## src/rtl/arb_req_frontend.sv

```systemverilog
// arb_req_frontend: four per-requester FIFOs feeding a round-robin arbiter, popping on a one-hot grant.
module arb_req_frontend #(
  parameter int DW    = 8,
  parameter int DEPTH = 4
) (
  input  logic            clk,
  input  logic            rst_n,
  input  logic [3:0]      in_valid,
  input  logic [4*DW-1:0] in_data,
  output logic [3:0]      in_ready,
  output logic [3:0]      req,
  input  logic [3:0]      gnt,
  output logic            out_valid,
  output logic [DW-1:0]   out_data,
  output logic [1:0]      out_id,
  output logic            err_multi_gnt,
  input  logic            err_clr
);
  localparam int AW = $clog2(DEPTH);
  localparam logic [AW:0] FULL = (AW+1)'(DEPTH);
  logic [DW-1:0] mem [4][DEPTH];
  logic [AW-1:0] wptr [4];
  logic [AW-1:0] rptr [4];
  logic [AW:0]   cnt  [4];
  logic [3:0]    push, pop;
  logic          multi, one_hot;
  logic [1:0]    sel;
  assign multi   = (gnt & (gnt - 4'd1)) != 4'd0;
  assign one_hot = (gnt != 4'd0) && !multi;
  assign sel     = {gnt[2] | gnt[3], gnt[1] | gnt[3]};
  for (genvar g = 0; g < 4; g++) begin : g_q
    assign in_ready[g] = cnt[g] < FULL;
    assign req[g]      = cnt[g] != '0;
    assign push[g]     = in_valid[g] & in_ready[g];
    assign pop[g]      = one_hot & gnt[g] & req[g];
  end
  always_ff @(posedge clk) begin
    for (int i = 0; i < 4; i++)
      if (push[i]) mem[i][wptr[i]] <= in_data[i*DW +: DW];
  end
  always_ff @(posedge clk or negedge rst_n) begin
    if (!rst_n) begin
      for (int i = 0; i < 4; i++) begin
        wptr[i] <= '0;
        rptr[i] <= '0;
        cnt[i]  <= '0;
      end
      out_valid     <= 1'b0;
      out_data      <= '0;
      out_id        <= '0;
      err_multi_gnt <= 1'b0;
    end else begin
      for (int i = 0; i < 4; i++) begin
        if (push[i]) wptr[i] <= wptr[i] + AW'(1);
        if (pop[i])  rptr[i] <= rptr[i] + AW'(1);
        cnt[i] <= cnt[i] + {{AW{1'b0}}, push[i]} - {{AW{1'b0}}, pop[i]};
      end
      out_valid <= |pop;
      if (|pop) begin
        out_data <= mem[sel][rptr[sel]];
        out_id   <= sel;
      end
      err_multi_gnt <= multi | (err_multi_gnt & ~err_clr);
    end
  end
endmodule

```

## config.mk

```make
export PLATFORM = ihp-sg13g2
export DESIGN_NAME = arb_req_frontend
export DESIGN_NICKNAME = d
export VERILOG_FILES = /design/src/rtl/arb_req_frontend.sv
export SDC_FILE = /design/constraint.sdc
export NUM_CORES = 1
export LEC_CHECK = 0
export ABC_AREA = 1
export BUFFER_PORTS_ARGS = -buffer_cell sg13g2_buf_2
export CORE_AREA = 35 35 221 224
export DETAILED_ROUTE_END_ITERATION = 8
export DIE_AREA = 0 0 256 259
export SLEW_MARGIN = 20
export SYNTH_ARGS = -nofsm -noshare
export SYNTH_HDL_FRONTEND = slang
export SYNTH_SLANG_ARGS = --single-unit
```

## constraint.sdc

```tcl
create_clock -name clk -period 1.81 [get_ports clk]
set_clock_uncertainty 0.1 [all_clocks]
set_input_delay 0.362 -clock clk [delete_from_list [all_inputs] [get_ports clk]]
set_output_delay 0.362 -clock clk [all_outputs]
set_load 0.005 [all_outputs]
```

* Yosys cells after proc, flatten, opt, wreduce, memory -nomap -nowiden
Memory sizes are Yosys's and may differ from the RTL's.
Index checks and enable logic that the tools add are counted.
** Word-level totals
- Memories :: 1
- Register bits after elaboration :: 40
- Bits of input ports :: 43
- ROM bits :: 0
- Output and inout port bits :: 20
- Memory bits (writable) :: 128
- Latch bits :: 0
- Word-level logic and storage cells :: 107
** Operators by class
- Equality and inequality tests :: 0
- $mul :: 0
- Shift-type cells :: 0
- $add $sub $neg :: 17
- Divide/modulo/power cells :: 0
- Reduce and logical (&&, ||, !) cells :: 13
- Muxes and demuxes :: 22
- Bitwise logic cells :: 24
- Order comparisons :: 14
** Memory list
- mem :: depth 4, bits a word 32, read ports 1, clocked after Yosys merged registers in 0, write ports 4, RTL line 21 : logic [DW-1:0] mem [4][DEPTH];
** Operators by type and width (count)
- two-way mux 32 bit :: 4
- demux 8 bit (select 2 bit) :: 4
- two-way mux 8 bit :: 6
- >= comparator 3 bit, second input constant :: 6
- inverter 2 -> 3 bit :: 6
- adder 2 x 1 -> 2 bit, second input constant :: 8
- binary-select mux 8 bit (select 2 bit) :: 1
- bitwise AND 1 bit :: 13
- adder 3 x 1 -> 3 bit :: 4
- less-than comparator 3 x 1 -> 1 bit, second input constant :: 4
- less-than comparator 3 bit, second input constant :: 4
- nonzero test 3 bit :: 4
- subtractor 3 x 1 -> 3 bit :: 4
- nonzero test 4 bit :: 2
- logical AND 1 bit :: 5
- bitwise AND 4 bit :: 1
- binary-select mux 2 bit (select 2 bit) :: 1
- two-way mux 1 bit :: 4
- two-way mux 2 bit :: 2
- OR reduction 4 bit :: 1
- subtractor 4 x 1 -> 4 bit, second input constant :: 1
- OR 1 bit :: 3
- zero test 1 bit :: 1
- inverter 1 bit :: 1

* Depth between registers and ports, before layout
Gate-level depths: netlist (run 1).
- Depth in word-level cells :: 9
- Mapped depth :: 16
- Gate-level depth less buffers :: 13

* Worst setup path after synthesis (run 1)
OpenSTA, ideal clock, no wires.
- Kind :: input port to flip-flop
- Start point :: input port gnt[3]
- End point :: register out_data[3]
- Cell stages on the path :: 16
- Setup slack :: 373 ps
- Arrival time :: 1218 ps
- Buffers on the path :: 3
- Data required time :: 1591 ps
- Library setup time :: 119 ps
- Path through :: inv_1 -> nand2_1 -> buf_4 -> nand2_1 -> nand2_1 -> nand2_1 -> buf_8 -> buf_8 -> nand2_1 -> nand3_1 -> nand2_1 -> nand2_1 -> nand3_1 -> nand2_1 -> nand2_1 -> nand2_1
** On the way
- Cells in the longest elaborated chain, start to end :: 9
- Elaborated cells on any way between the ends :: 26
- Classes of those cells :: add/sub: 1; mux: 6; bitwise: 13; reduce/logical: 5; memory: 1
** Ends and longest elaborated chain
- start, declared :: RTL line 12 : input logic [3:0] gnt,
- parallel branches: the longest is 9 deep, another holds subtractor 4 x 1 -> 4 bit
- end signal, assigned :: RTL line 60 : out_data <= mem[sel][rptr[sel]];
- end, declared :: RTL line 14 : output logic [DW-1:0] out_data,
Parallel ways; which one is timed is not known. The select of a mux whose other input is x is not followed.
A chain may end at the register's enable or synchronous reset.

* Worst setup path in the final report (run 1)
- Start point :: register rptr[6] (netlist name)
- End point :: register out_data[3]
** On the way
- Cells in the longest elaborated chain, start to end :: 7
** Ends and longest elaborated chain
- start, declared :: RTL line 23 : logic [AW-1:0] rptr [4];
- start signal, assigned by index :: RTL line 55 : if (pop[i]) rptr[i] <= rptr[i] + AW'(1);
- binary-select mux 2 bit (select 2 bit) :: RTL line 60
- two-way mux 2 bit (implied by the code) (2 in series) :: RTL line 60
- inverter 2 -> 3 bit (implied by the code) :: RTL line 60
- binary-select mux 8 bit (select 2 bit) :: RTL line 60
- two-way mux 8 bit (implied by the code) (2 in series) :: RTL line 60
No other way between the ends. The select of a mux whose other input is x is not followed.

==> summary.txt, run 1 <==
Floorplan
  • Die ar.: 66300 um^2
  • I/O pin count: 63
  • Core Box Area: 34400 um^2
  • Starting Density: 0.446
  • DIE WIDTH: 256 um
  • Site row count: 49
  • Tapcells: 0
  • DIE HEIGHT: 259 um

Power and ir drop
  • Sequential Power Share: 0.522
  • Power Total: 15.5 mW
  • P_sw: 3.89 mW
  • VDD IR-drop max: 20.5 mV
  • Clk pwr share: 0.250
  • Lkg Pwr: 1100 nW
  • Net Sw Frac: 0.252
  • Int Power: 11.6 mW
  • Gate power share: 0.228
  • P per Cell Area: 833 nW/um^2

Global routing
  • Vias in the first global route: 7432
  • Pin count of the biggest net entering global routing: 17
  • Metal2 usage: 0.134
  • Routing usage on Metal3: 0.114
  • Grt total ovfl: 0
  • Antenna violations before repair: 0
  • Metal4 GRT Util: 0.00163
  • First-pass GRT wire length: 47700 um
  • GRT Total Usage: 0.0619
  • Most used routing layer: Metal2

Yosys
  • Leading post-synthesis cells by cell area: dfrbpq_1, nand2_1, nand3_1
  • Seq/Total Area, Yosys: 0.536
  • Synth unique cells: 25
  • Synthesized cell area: 15300 um^2
  • Synth Instances: 1001
  • Mean Syn Cell Area: 15.3 um^2
  • #FFs+latches synth: 168
  • Area share of the leading cell type in the synthesized netlist: 0.536
  • Synth warn: 1
  • Cell taking the most area after synthesis: dfrbpq_1

STA
  • Fin. max-slew vios: 0
  • Final setup fails: 0
  • Actual slew at the worst max-slew pin: 0.296 ns
  • Final period util: 0.876
  • FMAX: 631 MHz
  • RSZ-0062 raised after global routing: false
  • Max-fanout violation count: 1
  • Crit path time final: 1.58 ns
  • Hold Fails Final Rpt: 0
  • Rel. slew slack: 0.882

Final layout
  • Syn-to-layout area delta: 20.9%
  • Final Core Density: 0.539
  • Fin nets: 1322
  • Diodes inserted: 0
  • Layout cell share with drive strength beyond 1: 0.119

CTS
  • Clock latency on the worst-skew pair: 0.37 ns
  • CTS tree: done
  • Clock tree buffer depth: 3
  • Reg clk slew, reported paths: 0.03 ns
  • Root Buffer: buf_8
  • TritonCTS sink count: 168
  • Htree depth: 5
  • CTS Buf Count: 49

Route
  • Post-route antenna net violation count: 0
  • Drt drc: 0
  • Via count: 7059
  • Drt pass-1 iters: 4
  • WL/cell: 24.0 um
  • Detail-routed via count per cell: 5.49
  • Initial DRC count: 316
  • Final wirelength: 30900 um

Critical path
  • Crit Path Class: reg2reg
  • Crit start category: flip-flop
  • CP max FO: 8
  • Crit path DAT: 1.74 ns
  • Required time worst endpoint: 1.96 ns
  • CP Capture Type: flip-flop

Placement
  • HPWL Detailed: 24300 um
  • PortBufs: 62
  • Final Wtd Congestion: 0.511

Job
  • Max-Cap Viols: 0

Status
  • Status: complete, but fails checks
  • Failing checks: fanout limit

Hold path
  • Min-Delay Path Class: in2async
[cell usage after synthesis]
library cell	count
nor2_1	10
nand2_1	223
buf_8	8
buf_1	38
a21oi_1	4
xnor2_1	23
nand3_1	171
nor2b_1	1
nand3b_1	20
nor3_1	1
nor2_2	6
a221oi_1	1
inv_1	101
inv_2	5
buf_4	11
o21ai_1	142
nand2_2	5
tiehi	1
and2_2	1
buf_2	10
dfrbpq_1	168
xor2_1	5
and2_1	1
inv_4	1
nand2b_1	44
[placed cells by master (no fill, tap or decap), drive strengths merged, types with 4 or more instances in the layout]
cell,count
nand2,228
o21ai,142
nand2b,44
dfrbpq,168
tiehi,128
nand3b,20
buf,215
xor2,5
inv,115
nand3,171
xnor2,23
nor2,16
a21oi,4
[cell type report]
| cell class | count | area [um^2] |
|---|---|---|
| Clock buffer | 49 | 1500 |
| Timing Repair Buffer | 167 | 1460 |
| Sequential cell | 168 | 8230 |
| Clock inverter | 8 | 43.5 |
| Fill cell | 1938 | 15800 |
| Multi-Input combinational cell | 658 | 5800 |
| Inverter | 107 | 597 |
| Tie cell | 128 | 929 |
[flip-flops by register name (all words and copies together), names as in the netlist]
| name | flops |
|---|---|
| cnt | 12 |
| err_multi_gnt | 1 |
| mem | 128 |
| out_data | 8 |
| out_id | 2 |
| out_valid | 1 |
| rptr | 8 |
| wptr | 8 |
[final timing paths]
check | start | end | slack, ns | cells after the start
worst min register to register | cnt[0]$_DFF_PN0_ | cnt[0]$_DFF_PN0_ | 0.18 | 1
worst max register to register | rptr[6]$_DFFE_PN0P_ | out_data[3]$_DFFE_PN0P_ | 0.23 | 15
worst min-delay path | rst_n | cnt[6]$_DFF_PN0_ | 0.10 | 1
worst max-delay path | rptr[6]$_DFFE_PN0P_ | out_data[3]$_DFFE_PN0P_ | 0.23 | 15
max in group asynchronous | rst_n | rptr[0]$_DFFE_PN0P_ | 1.05 | 3
min in group clk | in_data[11] | mem[1][11]$_DFFE_PP_ | 0.12 | 3
[logic make-up after synthesis]
kind of cell,share of synthesized area
DFF,0.536
other,0.000473
xor gates and xnor gates,0.0265
and+or+nand+nor,0.264
AOI/OAI and AO/OA,0.0872
buffers and inverters,0.0855
[what timing repair did]
action	in CTS	in global routing
gates resized for setup	0	0
hold buffers	1	0
setup buffers	0	0
hold endpoints to repair	1	0
[metrics by stage]
step | instance area [um^2] | TNS, ns | hold slack, ns | cells | worst slack [ns]
2_1_floorplan | 16300 | 0 | 0.156 | 1128 | 0.373
3_3_place_gp | 17000 | -0.163 | 0.170 | 1227 | -0.0663
3_5_place_dp | 17000 | -0.303 | 0.176 | 1227 | -0.0962
4_1_cts | 18600 | 0 | 0.0749 | 1285 | 0.191
5_1_grt | 18600 | 0 | 0.0719 | 1285 | 0.0290
6_report | 18600 | 0 | 0.104 | 1285 | 0.225
[layer usage]
layer   vias to the layer above  share of wire  routed length, um
Metal5                        -        0.00013                  4
Metal4                        2          0.025                757
Metal3                      114           0.50              15600
Metal2                     3145           0.47              14600
Metal1                     3798              -                  -
[power groups by stage]
stage	Clock, mW	Sequential (mW)	Combinational [mW]
6_report	3.86	8.07	3.52
5_1_grt	4.07	8.23	3.98
4_1_cts	3.89	8.09	3.52
3_5_place_dp	0	8.12	3.49
3_3_place_gp	0	8.11	3.40
2_1_floorplan	0	7.83	2.64
[critical path, stage by stage, from the launching register on]
cell and delay (ns):
dfrbpq_1 0.18, inv_1 0.05, nor2_1 0.04, nor2_1 0.07, nand2_1 0.12, nand2_1 0.12, buf_2 0.15, buf_1 0.14
nand2_1 0.06, nand3_1 0.05, nand2_1 0.06, nand2_1 0.04, nand3_1 0.14, nand2_1 0.06, nand2_1 0.05, nand2_1 0.03
No activity file was read; power rests on OpenSTA's default activity.
==> inputs of run 2 (changes only) <==
--- a/config.mk
+++ b/config.mk
@@ -7,9 +7,9 @@
 export LEC_CHECK = 0
 export ABC_AREA = 1
 export BUFFER_PORTS_ARGS = -buffer_cell sg13g2_buf_2
-export CORE_AREA = 35 35 221 224
+export CORE_AREA = 35 35 246 249
 export DETAILED_ROUTE_END_ITERATION = 8
-export DIE_AREA = 0 0 256 259
+export DIE_AREA = 0 0 281 284
 export SLEW_MARGIN = 20
 export SYNTH_ARGS = -nofsm -noshare
 export SYNTH_HDL_FRONTEND = slang
==> run 2 against run 1 <==
Setup slack better by 0.043 ns. Cell count rose by 0.47%. Clock power about the same. The run still ends with fanout limit unresolved. Final area barely moved. First-iteration DRC count shrank 21%. Critical path depth fell by 2. Highest routed layer is now Metal4. Sequential share of layout area hardly changed. Global-route usage is 0.96 points lower. Combinational power hardly changed. Largest power group unchanged. Core utilization fell by 12 points.
==> summary.txt, run 2 (synthesized netlist as in run 1, its figures left out) <==
Status
  • Status: complete, but fails checks (unchanged)
  • Failing checks: fanout limit (unchanged)

CTS
  • CTS tree: done (unchanged)
  • Clock tree buffer depth: 3 (unchanged)
  • Reg clk slew, reported paths: 0.03 ns (about the same)
  • CTS resizes: 0 (unchanged)
  • TritonCTS sink count: 168 (unchanged)
  • Root Buffer: buf_8 (unchanged)
  • Setup Buffers After CTS: 0 (unchanged)
  • Htree depth: 5 (unchanged)
  • CTS Buf Count: 49 (unchanged)
  • CTS Hold Buffers Added: 0 (was 1)
  • Clock latency on the worst-skew pair: 0.37 ns (about the same)

Placement
  • PortBufs: 62 (unchanged)
  • Placed cell area: 17000 um^2 (about the same)
  • Pre-CTS WS: -0.0375 ns (was -0.0962 ns)
  • Final Wtd Congestion: 0.516 (was 0.511)
  • HPWL Detailed: 25000 um (was 24300 um)
  • Placed cell count: 1234 (was 1227)

Hold path
  • Min-Delay Path Class: in2reg (was in2async)

Route
  • WL/cell: 24.3 um (was 24.0 um)
  • Via count: 7173 (was 7059)
  • Post-route antenna net violation count: 0 (unchanged)
  • Final wirelength: 31400 um (was 30900 um)
  • Drt pass-1 iters: 4 (unchanged)
  • Initial DRC count: 251 (was 316)
  • Detail-routed via count per cell: 5.56 (was 5.49)
  • Drt drc: 0 (unchanged)

Job
  • Max-Cap Viols: 0 (unchanged)

Floorplan
  • Starting Density: 0.350 (was 0.446)
  • DIE HEIGHT: 284 um (was 259 um)
  • Site row count: 55 (was 49)
  • I/O pin count: 63 (unchanged)
  • Core Box Area: 43800 um^2 (was 34400 um^2)
  • Tapcells: 0 (unchanged)
  • DIE WIDTH: 281 um (was 256 um)
  • Die ar.: 79800 um^2 (was 66300 um^2)

STA
  • Rel. slew slack: 0.851 (was 0.882)
  • Hold Fails Final Rpt: 0 (unchanged)
  • Fin. max-slew vios: 0 (unchanged)
  • Total Neg Setup Slack: 0 ns (unchanged)
  • Max-fanout violation count: 1 (unchanged)
  • Worst setup margin: 0.268 ns (was 0.225 ns)
  • Actual slew at the worst max-slew pin: 0.373 ns (was 0.296 ns)
  • FMAX: 649 MHz (was 631 MHz)
  • RSZ-0062 raised after global routing: false (unchanged)
  • Crit path time final: 1.54 ns (was 1.58 ns)
  • Final period util: 0.852 (was 0.876)
  • Final setup fails: 0 (unchanged)

Power and ir drop
  • Gate power share: 0.228 (about the same)
  • Lkg Pwr: 1680 nW (was 1100 nW)
  • P per Cell Area: 831 nW/um^2 (was 833 nW/um^2)
  • VDD IR-drop max: 21.6 mV (was 20.5 mV)
  • Net Sw Frac: 0.252 (about the same)
  • Sequential Power Share: 0.522 (about the same)
  • Int Power: 11.6 mW (about the same)
  • Power Total: 15.4 mW (was 15.5 mW)
  • P_sw: 3.89 mW (about the same)
  • Clk pwr share: 0.250 (about the same)

Global routing
  • GRT Total Usage: 0.0523 (was 0.0619)
  • Grt total ovfl: 0 (unchanged)
  • Antenna violations before repair: 0 (unchanged)
  • First-pass GRT wire length: 49100 um (was 47700 um)
  • Pin count of the biggest net entering global routing: 17 (unchanged)
  • Vias in the first global route: 7556 (was 7432)

Final layout
  • Max reg flops: 128 (unchanged)
  • Register area: 8230 um^2 (unchanged)
  • FILL cells: 2693 (was 1938)
  • Diodes inserted: 0 (unchanged)
  • Fin nets: 1328 (was 1322)
  • Non-filler instance count after layout: 1291 (was 1285)
  • Most frequent cells in the layout: nand2_1, nand3_1, dfrbpq_1, o21ai_1, tiehi (unchanged)
  • Syn-to-layout area delta: 21.0% (was 20.9%)
  • Layout cell share with drive strength beyond 1: 0.119 (about the same)
  • Fin area: 18600 um^2 (about the same)
  • Multi-input combinational cell area: 5800 um^2 (unchanged)
  • Commonest non-fill, non-tap cell in the layout: nand2_1 (unchanged)

Critical path
  • Crit start category: flip-flop (unchanged)
  • Required time worst endpoint: 1.97 ns (was 1.96 ns)
  • Crit Path Class: reg2reg (unchanged)
  • Crit path DAT: 1.70 ns (was 1.74 ns)
  • CP Capture Type: flip-flop (unchanged)
  • CP max FO: 7 (was 8)
## run 2: cell count changes in the layout (fill, tap and decap cells not counted)
cell           change
buf_1              +6
buf_4              +2
buf_2              +1
dlygate4sd3_1      -1
buf_8              -2
## run 2: metrics by stage
| stage | hold WS [ns] | utilization |
|---|---|---|
| after floorplan | 0.156 | - |
| after global placement | 0.171 | 0.389 |
| after detailed placement | 0.173 | 0.389 |
| after CTS | 0.0170 | 0.424 |
| after global routing | 0.0209 | 0.424 |
| final | 0.0413 | 0.424 |
## run 2: layout make-up
| class | count | area share |
|---|---|---|
| multi-input cells | 658 | 0.312 |
| flip-flops and latches | 168 | 0.443 |
| tie cells | 128 | 0.0500 |
| inverters | 107 | 0.0321 |
| repair buffers | 173 | 0.0794 |
| clock inverters | 8 | 0.00234 |
| clock buffers | 49 | 0.0810 |
## run 2: path summary, 6_finish.rpt
check,start,to,slack (ns),cells after the start
setup / recovery,rptr[6]$_DFFE_PN0P_,out_data[1]$_DFFE_PN0P_,0.27,13
hold / removal,err_clr,err_multi_gnt$_DFF_PN0_,0.04,2
setup reg to reg,rptr[6]$_DFFE_PN0P_,out_data[1]$_DFFE_PN0P_,0.27,13
hold reg to reg,cnt[0]$_DFF_PN0_,cnt[0]$_DFF_PN0_,0.18,1
max in group asynchronous,rst_n,wptr[0]$_DFFE_PN0P_,1.12,3
min in group asynchronous,rst_n,cnt[8]$_DFF_PN0_,0.11,1
## run 2: worst max-delay path, stage by stage, from the launching register on
cell and delay [ns]:
dfrbpq_1 0.18, inv_1 0.05, nor2_1 0.04, nor2_1 0.06, nand2_1 0.09, buf_1 0.17, buf_1 0.17, nand3b_1 0.07
nand3_1 0.11, nand3_1 0.06, nand3_1 0.16, nand2_1 0.08, nand2_1 0.06, nand2_1 0.03
## run 2: power by group through the flow
| stage | registers (mW) | clock network [mW] | logic, mW |
|---|---|---|---|
| after floorplan | 7.83 | 0 | 2.64 |
| after global placement | 8.09 | 0 | 3.41 |
| after detailed placement | 8.11 | 0 | 3.51 |
| after CTS | 8.08 | 3.89 | 3.54 |
| after global routing | 8.21 | 4.06 | 4.03 |
| final | 8.06 | 3.86 | 3.52 |
## run 2: routing by layer
layer / GRT usage / wire length [um]
Metal2: 0.120 / 15400
Metal3: 0.0906 / 15100
Metal4: 0.00138 / 836
Metal5: 0 / 0
==> inputs of run 3 (changes only) <==
--- a/config.mk
+++ b/config.mk
@@ -7,9 +7,10 @@
 export LEC_CHECK = 0
 export ABC_AREA = 1
 export BUFFER_PORTS_ARGS = -buffer_cell sg13g2_buf_2
-export CORE_AREA = 35 35 246 249
+export CORE_AREA = 35 35 196 199
 export DETAILED_ROUTE_END_ITERATION = 8
-export DIE_AREA = 0 0 281 284
+export DIE_AREA = 0 0 231 234
+export PLACE_DENSITY = 0.82
 export SLEW_MARGIN = 20
 export SYNTH_ARGS = -nofsm -noshare
 export SYNTH_HDL_FRONTEND = slang
==> run 3 against run 2 <==
The run still ends with fanout limit unresolved. Clock-buffer cell count unchanged. Sequential share of layout area is essentially flat. Core utilization rose by 30 points. Non-clock buffer count down 4. Sequential cell count did not move. Critical endpoint is now out_data[6]$_DFFE_PN0P_. Largest cell class unchanged.
==> summary.txt, run 3 (synthesized netlist as in run 1, its figures left out) <==
Status
  • Status: complete, but fails checks (unchanged)
  • Failing checks: fanout limit (unchanged)

Critical path
  • Required time worst endpoint: 1.96 ns (was 1.97 ns)
  • Crit Path Class: reg2reg (unchanged)
  • CP max FO: 8 (was 7)
  • Crit start category: flip-flop (unchanged)
  • Reg2reg start: rptr[6]$_DFFE_PN0P_ (unchanged)
  • Worst Reg-to-Reg Cells: 15 (was 13)
  • Most used cell, CP: nand2_1 (unchanged)
  • Chain of cells forming the critical path: inv_1 -> nor2_1 -> nor2_1 -> nand2_1 -> nand2_1 -> buf_1 -> buf_2 -> buf_1 -> nand2b_1 -> nand3_1 -> nand3_1 -> nand3_1 -> nand2_1 -> nand2_1 -> nand2_1 (was inv_1 -> nor2_1 -> nor2_1 -> nand2_1 -> buf_1 -> buf_1 -> nand3b_1 -> nand3_1 -> nand3_1 -> nand3_1 -> nand2_1 -> nand2_1 -> nand2_1)
  • Crit path DAT: 1.75 ns (was 1.70 ns)
  • CP max stage delay: 0.18 ns (about the same)
  • Slowest CP cell: dfrbpq_1 (unchanged)
  • Worst r2r dst: out_data[6]$_DFFE_PN0P_ (was out_data[1]$_DFFE_PN0P_)
  • CP Capture Type: flip-flop (unchanged)
  • R2r setup slk: 0.21 ns (was 0.27 ns)

Final layout
  • Max reg flops: 128 (unchanged)
  • Most frequent cells in the layout: nand2_1, nand3_1, dfrbpq_1, o21ai_1, tiehi (unchanged)
  • Layout cell share with drive strength beyond 1: 0.116 (was 0.119)
  • Fin nets: 1324 (was 1328)
  • Fin area: 18600 um^2 (about the same)
  • Syn-to-layout area delta: 21.0% (about the same)
  • Commonest non-fill, non-tap cell in the layout: nand2_1 (unchanged)
  • Diodes inserted: 0 (unchanged)

CTS
  • Clock tree buffer depth: 3 (unchanged)
  • Reg clk slew, reported paths: 0.03 ns (about the same)
  • Htree depth: 5 (unchanged)
  • CTS tree: done (unchanged)
  • CTS resizes: 0 (unchanged)
  • Clock latency on the worst-skew pair: 0.37 ns (about the same)
  • Root Buffer: buf_8 (unchanged)
  • TritonCTS sink count: 168 (unchanged)
  • CTS Buf Count: 49 (unchanged)

STA
  • FMAX: 626 MHz (was 649 MHz)
  • RSZ-0062 raised after global routing: false (unchanged)
  • Max-fanout violation count: 1 (unchanged)
  • Actual slew at the worst max-slew pin: 0.344 ns (was 0.373 ns)
  • Hold slack: 0.132 ns (was 0.0413 ns)
  • Hold Fails Final Rpt: 0 (unchanged)
  • Fin. max-slew vios: 0 (unchanged)
  • Rel. slew slack: 0.863 (was 0.851)
  • Crit path time final: 1.60 ns (was 1.54 ns)
  • Final period util: 0.883 (was 0.852)
  • Final setup fails: 0 (unchanged)

Route
  • Max Used Layer: Metal5 (was Metal4)
  • WL Metal4: 866 um (was 836 um)
  • Metal3 Wirelength: 13800 um (was 15100 um)
  • Initial DRC count: 441 (was 251)
  • Via count: 7184 (was 7173)
  • Metal2 wire length: 15200 um (was 15400 um)
  • Drt drc: 0 (unchanged)
  • Post-route antenna net violation count: 0 (unchanged)
  • WL/cell: 23.2 um (was 24.3 um)
  • Detail-routed via count per cell: 5.58 (was 5.56)
  • Drt pass-1 iters: 4 (unchanged)
  • Final wirelength: 29900 um (was 31400 um)

Global routing
  • Pin count of the biggest net entering global routing: 17 (unchanged)
  • Antenna violations before repair: 0 (unchanged)
  • GRT Total Usage: 0.0728 (was 0.0523)
  • Grt total ovfl: 0 (unchanged)
  • First-pass GRT wire length: 46700 um (was 49100 um)
  • Vias in the first global route: 7244 (was 7556)

Power and ir drop
  • Lkg Pwr: 561 nW (was 1680 nW)
  • P per Cell Area: 832 nW/um^2 (was 831 nW/um^2)
  • Clk pwr share: 0.247 (was 0.250)
  • VDD IR-drop max: 21.3 mV (was 21.6 mV)
  • Sequential Power Share: 0.523 (was 0.522)
  • Gate power share: 0.230 (was 0.228)
  • Int Power: 11.6 mW (about the same)
  • P_sw: 3.90 mW (was 3.89 mW)
  • Net Sw Frac: 0.252 (about the same)

Floorplan
  • DIE WIDTH: 231 um (was 281 um)
  • I/O pin count: 63 (unchanged)
  • DIE HEIGHT: 234 um (was 284 um)
  • Die ar.: 54100 um^2 (was 79800 um^2)
  • Core Box Area: 25500 um^2 (was 43800 um^2)
  • Tapcells: 0 (unchanged)
  • Starting Density: 0.601 (was 0.350)
  • Site row count: 42 (was 55)

Hold path
  • Min-Delay Path Class: in2reg (unchanged)
  • Hold path depth: 3 (was 2)
  • Hold_sp: in_data[15] (was err_clr)
  • Hold path endpoint: mem[1][15]$_DFFE_PP_ (was err_multi_gnt$_DFF_PN0_)

Job
  • Max-Cap Viols: 0 (unchanged)

Placement
  • HPWL Detailed: 23400 um (was 25000 um)
  • Placed cell area: 17000 um^2 (about the same)
  • Final Wtd Congestion: 0.520 (was 0.516)
  • PortBufs: 62 (unchanged)
## run 3: cell types whose count changed in the layout (fill, tap and decap cells not counted), sizes merged
cell	previous run	this run
buf	222	217
dlygate4sd3	0	1
## run 3: final cells by class
class / instances / area [um^2]
tie: 128 / 929
fill: 1164 / 6960
clock buffer: 49 / 1500
clock inverter: 8 / 43.5
sequential: 168 / 8230
inverter: 107 / 597
timing repair buffer: 169 / 1470
multi-input combinational: 658 / 5800
## run 3: routing by layer
layer | GRT usage | up-vias
Metal4 | 0.00143 | 6
Metal1 | - | 3812
Metal5 | 0 | -
Metal3 | 0.123 | 149
Metal2 | 0.172 | 3217
## run 3: through the flow
stage	total power, mW	TNS (ns)	setup slack [ns]	util	std cells
2_1_floorplan	10.5	0	0.373	-	1128
3_3_place_gp	11.4	0	0.0384	0.666	1229
3_5_place_dp	11.6	-0.199	-0.0371	0.666	1229
4_1_cts	15.5	0	0.228	0.727	1286
5_1_grt	16.2	0	0.0780	0.727	1287
6_report	15.5	0	0.212	0.727	1287
## run 3: critical path: cells and delay by family (launching register included)
kind                   cells  cell delay, ns
buffers and inverters      4            0.40
DFF                        1            0.18
and+or+nand+nor           11            0.82
## run 3: worst max path at each step
stage	slack, ns	end	start	depth (start not counted)
finish	0.21	out_data[6]$_DFFE_PN0P_	rptr[6]$_DFFE_PN0P_	15
global placement	0.04	out_data[4]$_DFFE_PN0P_	gnt[3]	15
CTS	0.23	out_data[6]$_DFFE_PN0P_	rptr[6]$_DFFE_PN0P_	15
global route	0.08	out_data[6]$_DFFE_PN0P_	rptr[6]$_DFFE_PN0P_	15
detailed placement	-0.04	out_data[6]$_DFFE_PN0P_	gnt[3]	16
floorplan	0.37	out_data[3]$_DFFE_PN0P_	gnt[3]	16
## run 3: what timing repair did
item / in CTS / in global routing
hold buffers: 0 / 1
setup endpoints to repair: 0 / 0
hold endpoints to repair: 0 / 1
setup buffers: 0 / 0
## run 3: power by group through the flow
stage / Sequential (mW) / Combinational (mW) / Clock (mW)
2_1_floorplan: 7.83 / 2.64 / 0
3_3_place_gp: 8.04 / 3.34 / 0
3_5_place_dp: 8.10 / 3.48 / 0
4_1_cts: 8.07 / 3.54 / 3.84
5_1_grt: 8.19 / 4.00 / 4.02
6_report: 8.08 / 3.56 / 3.82
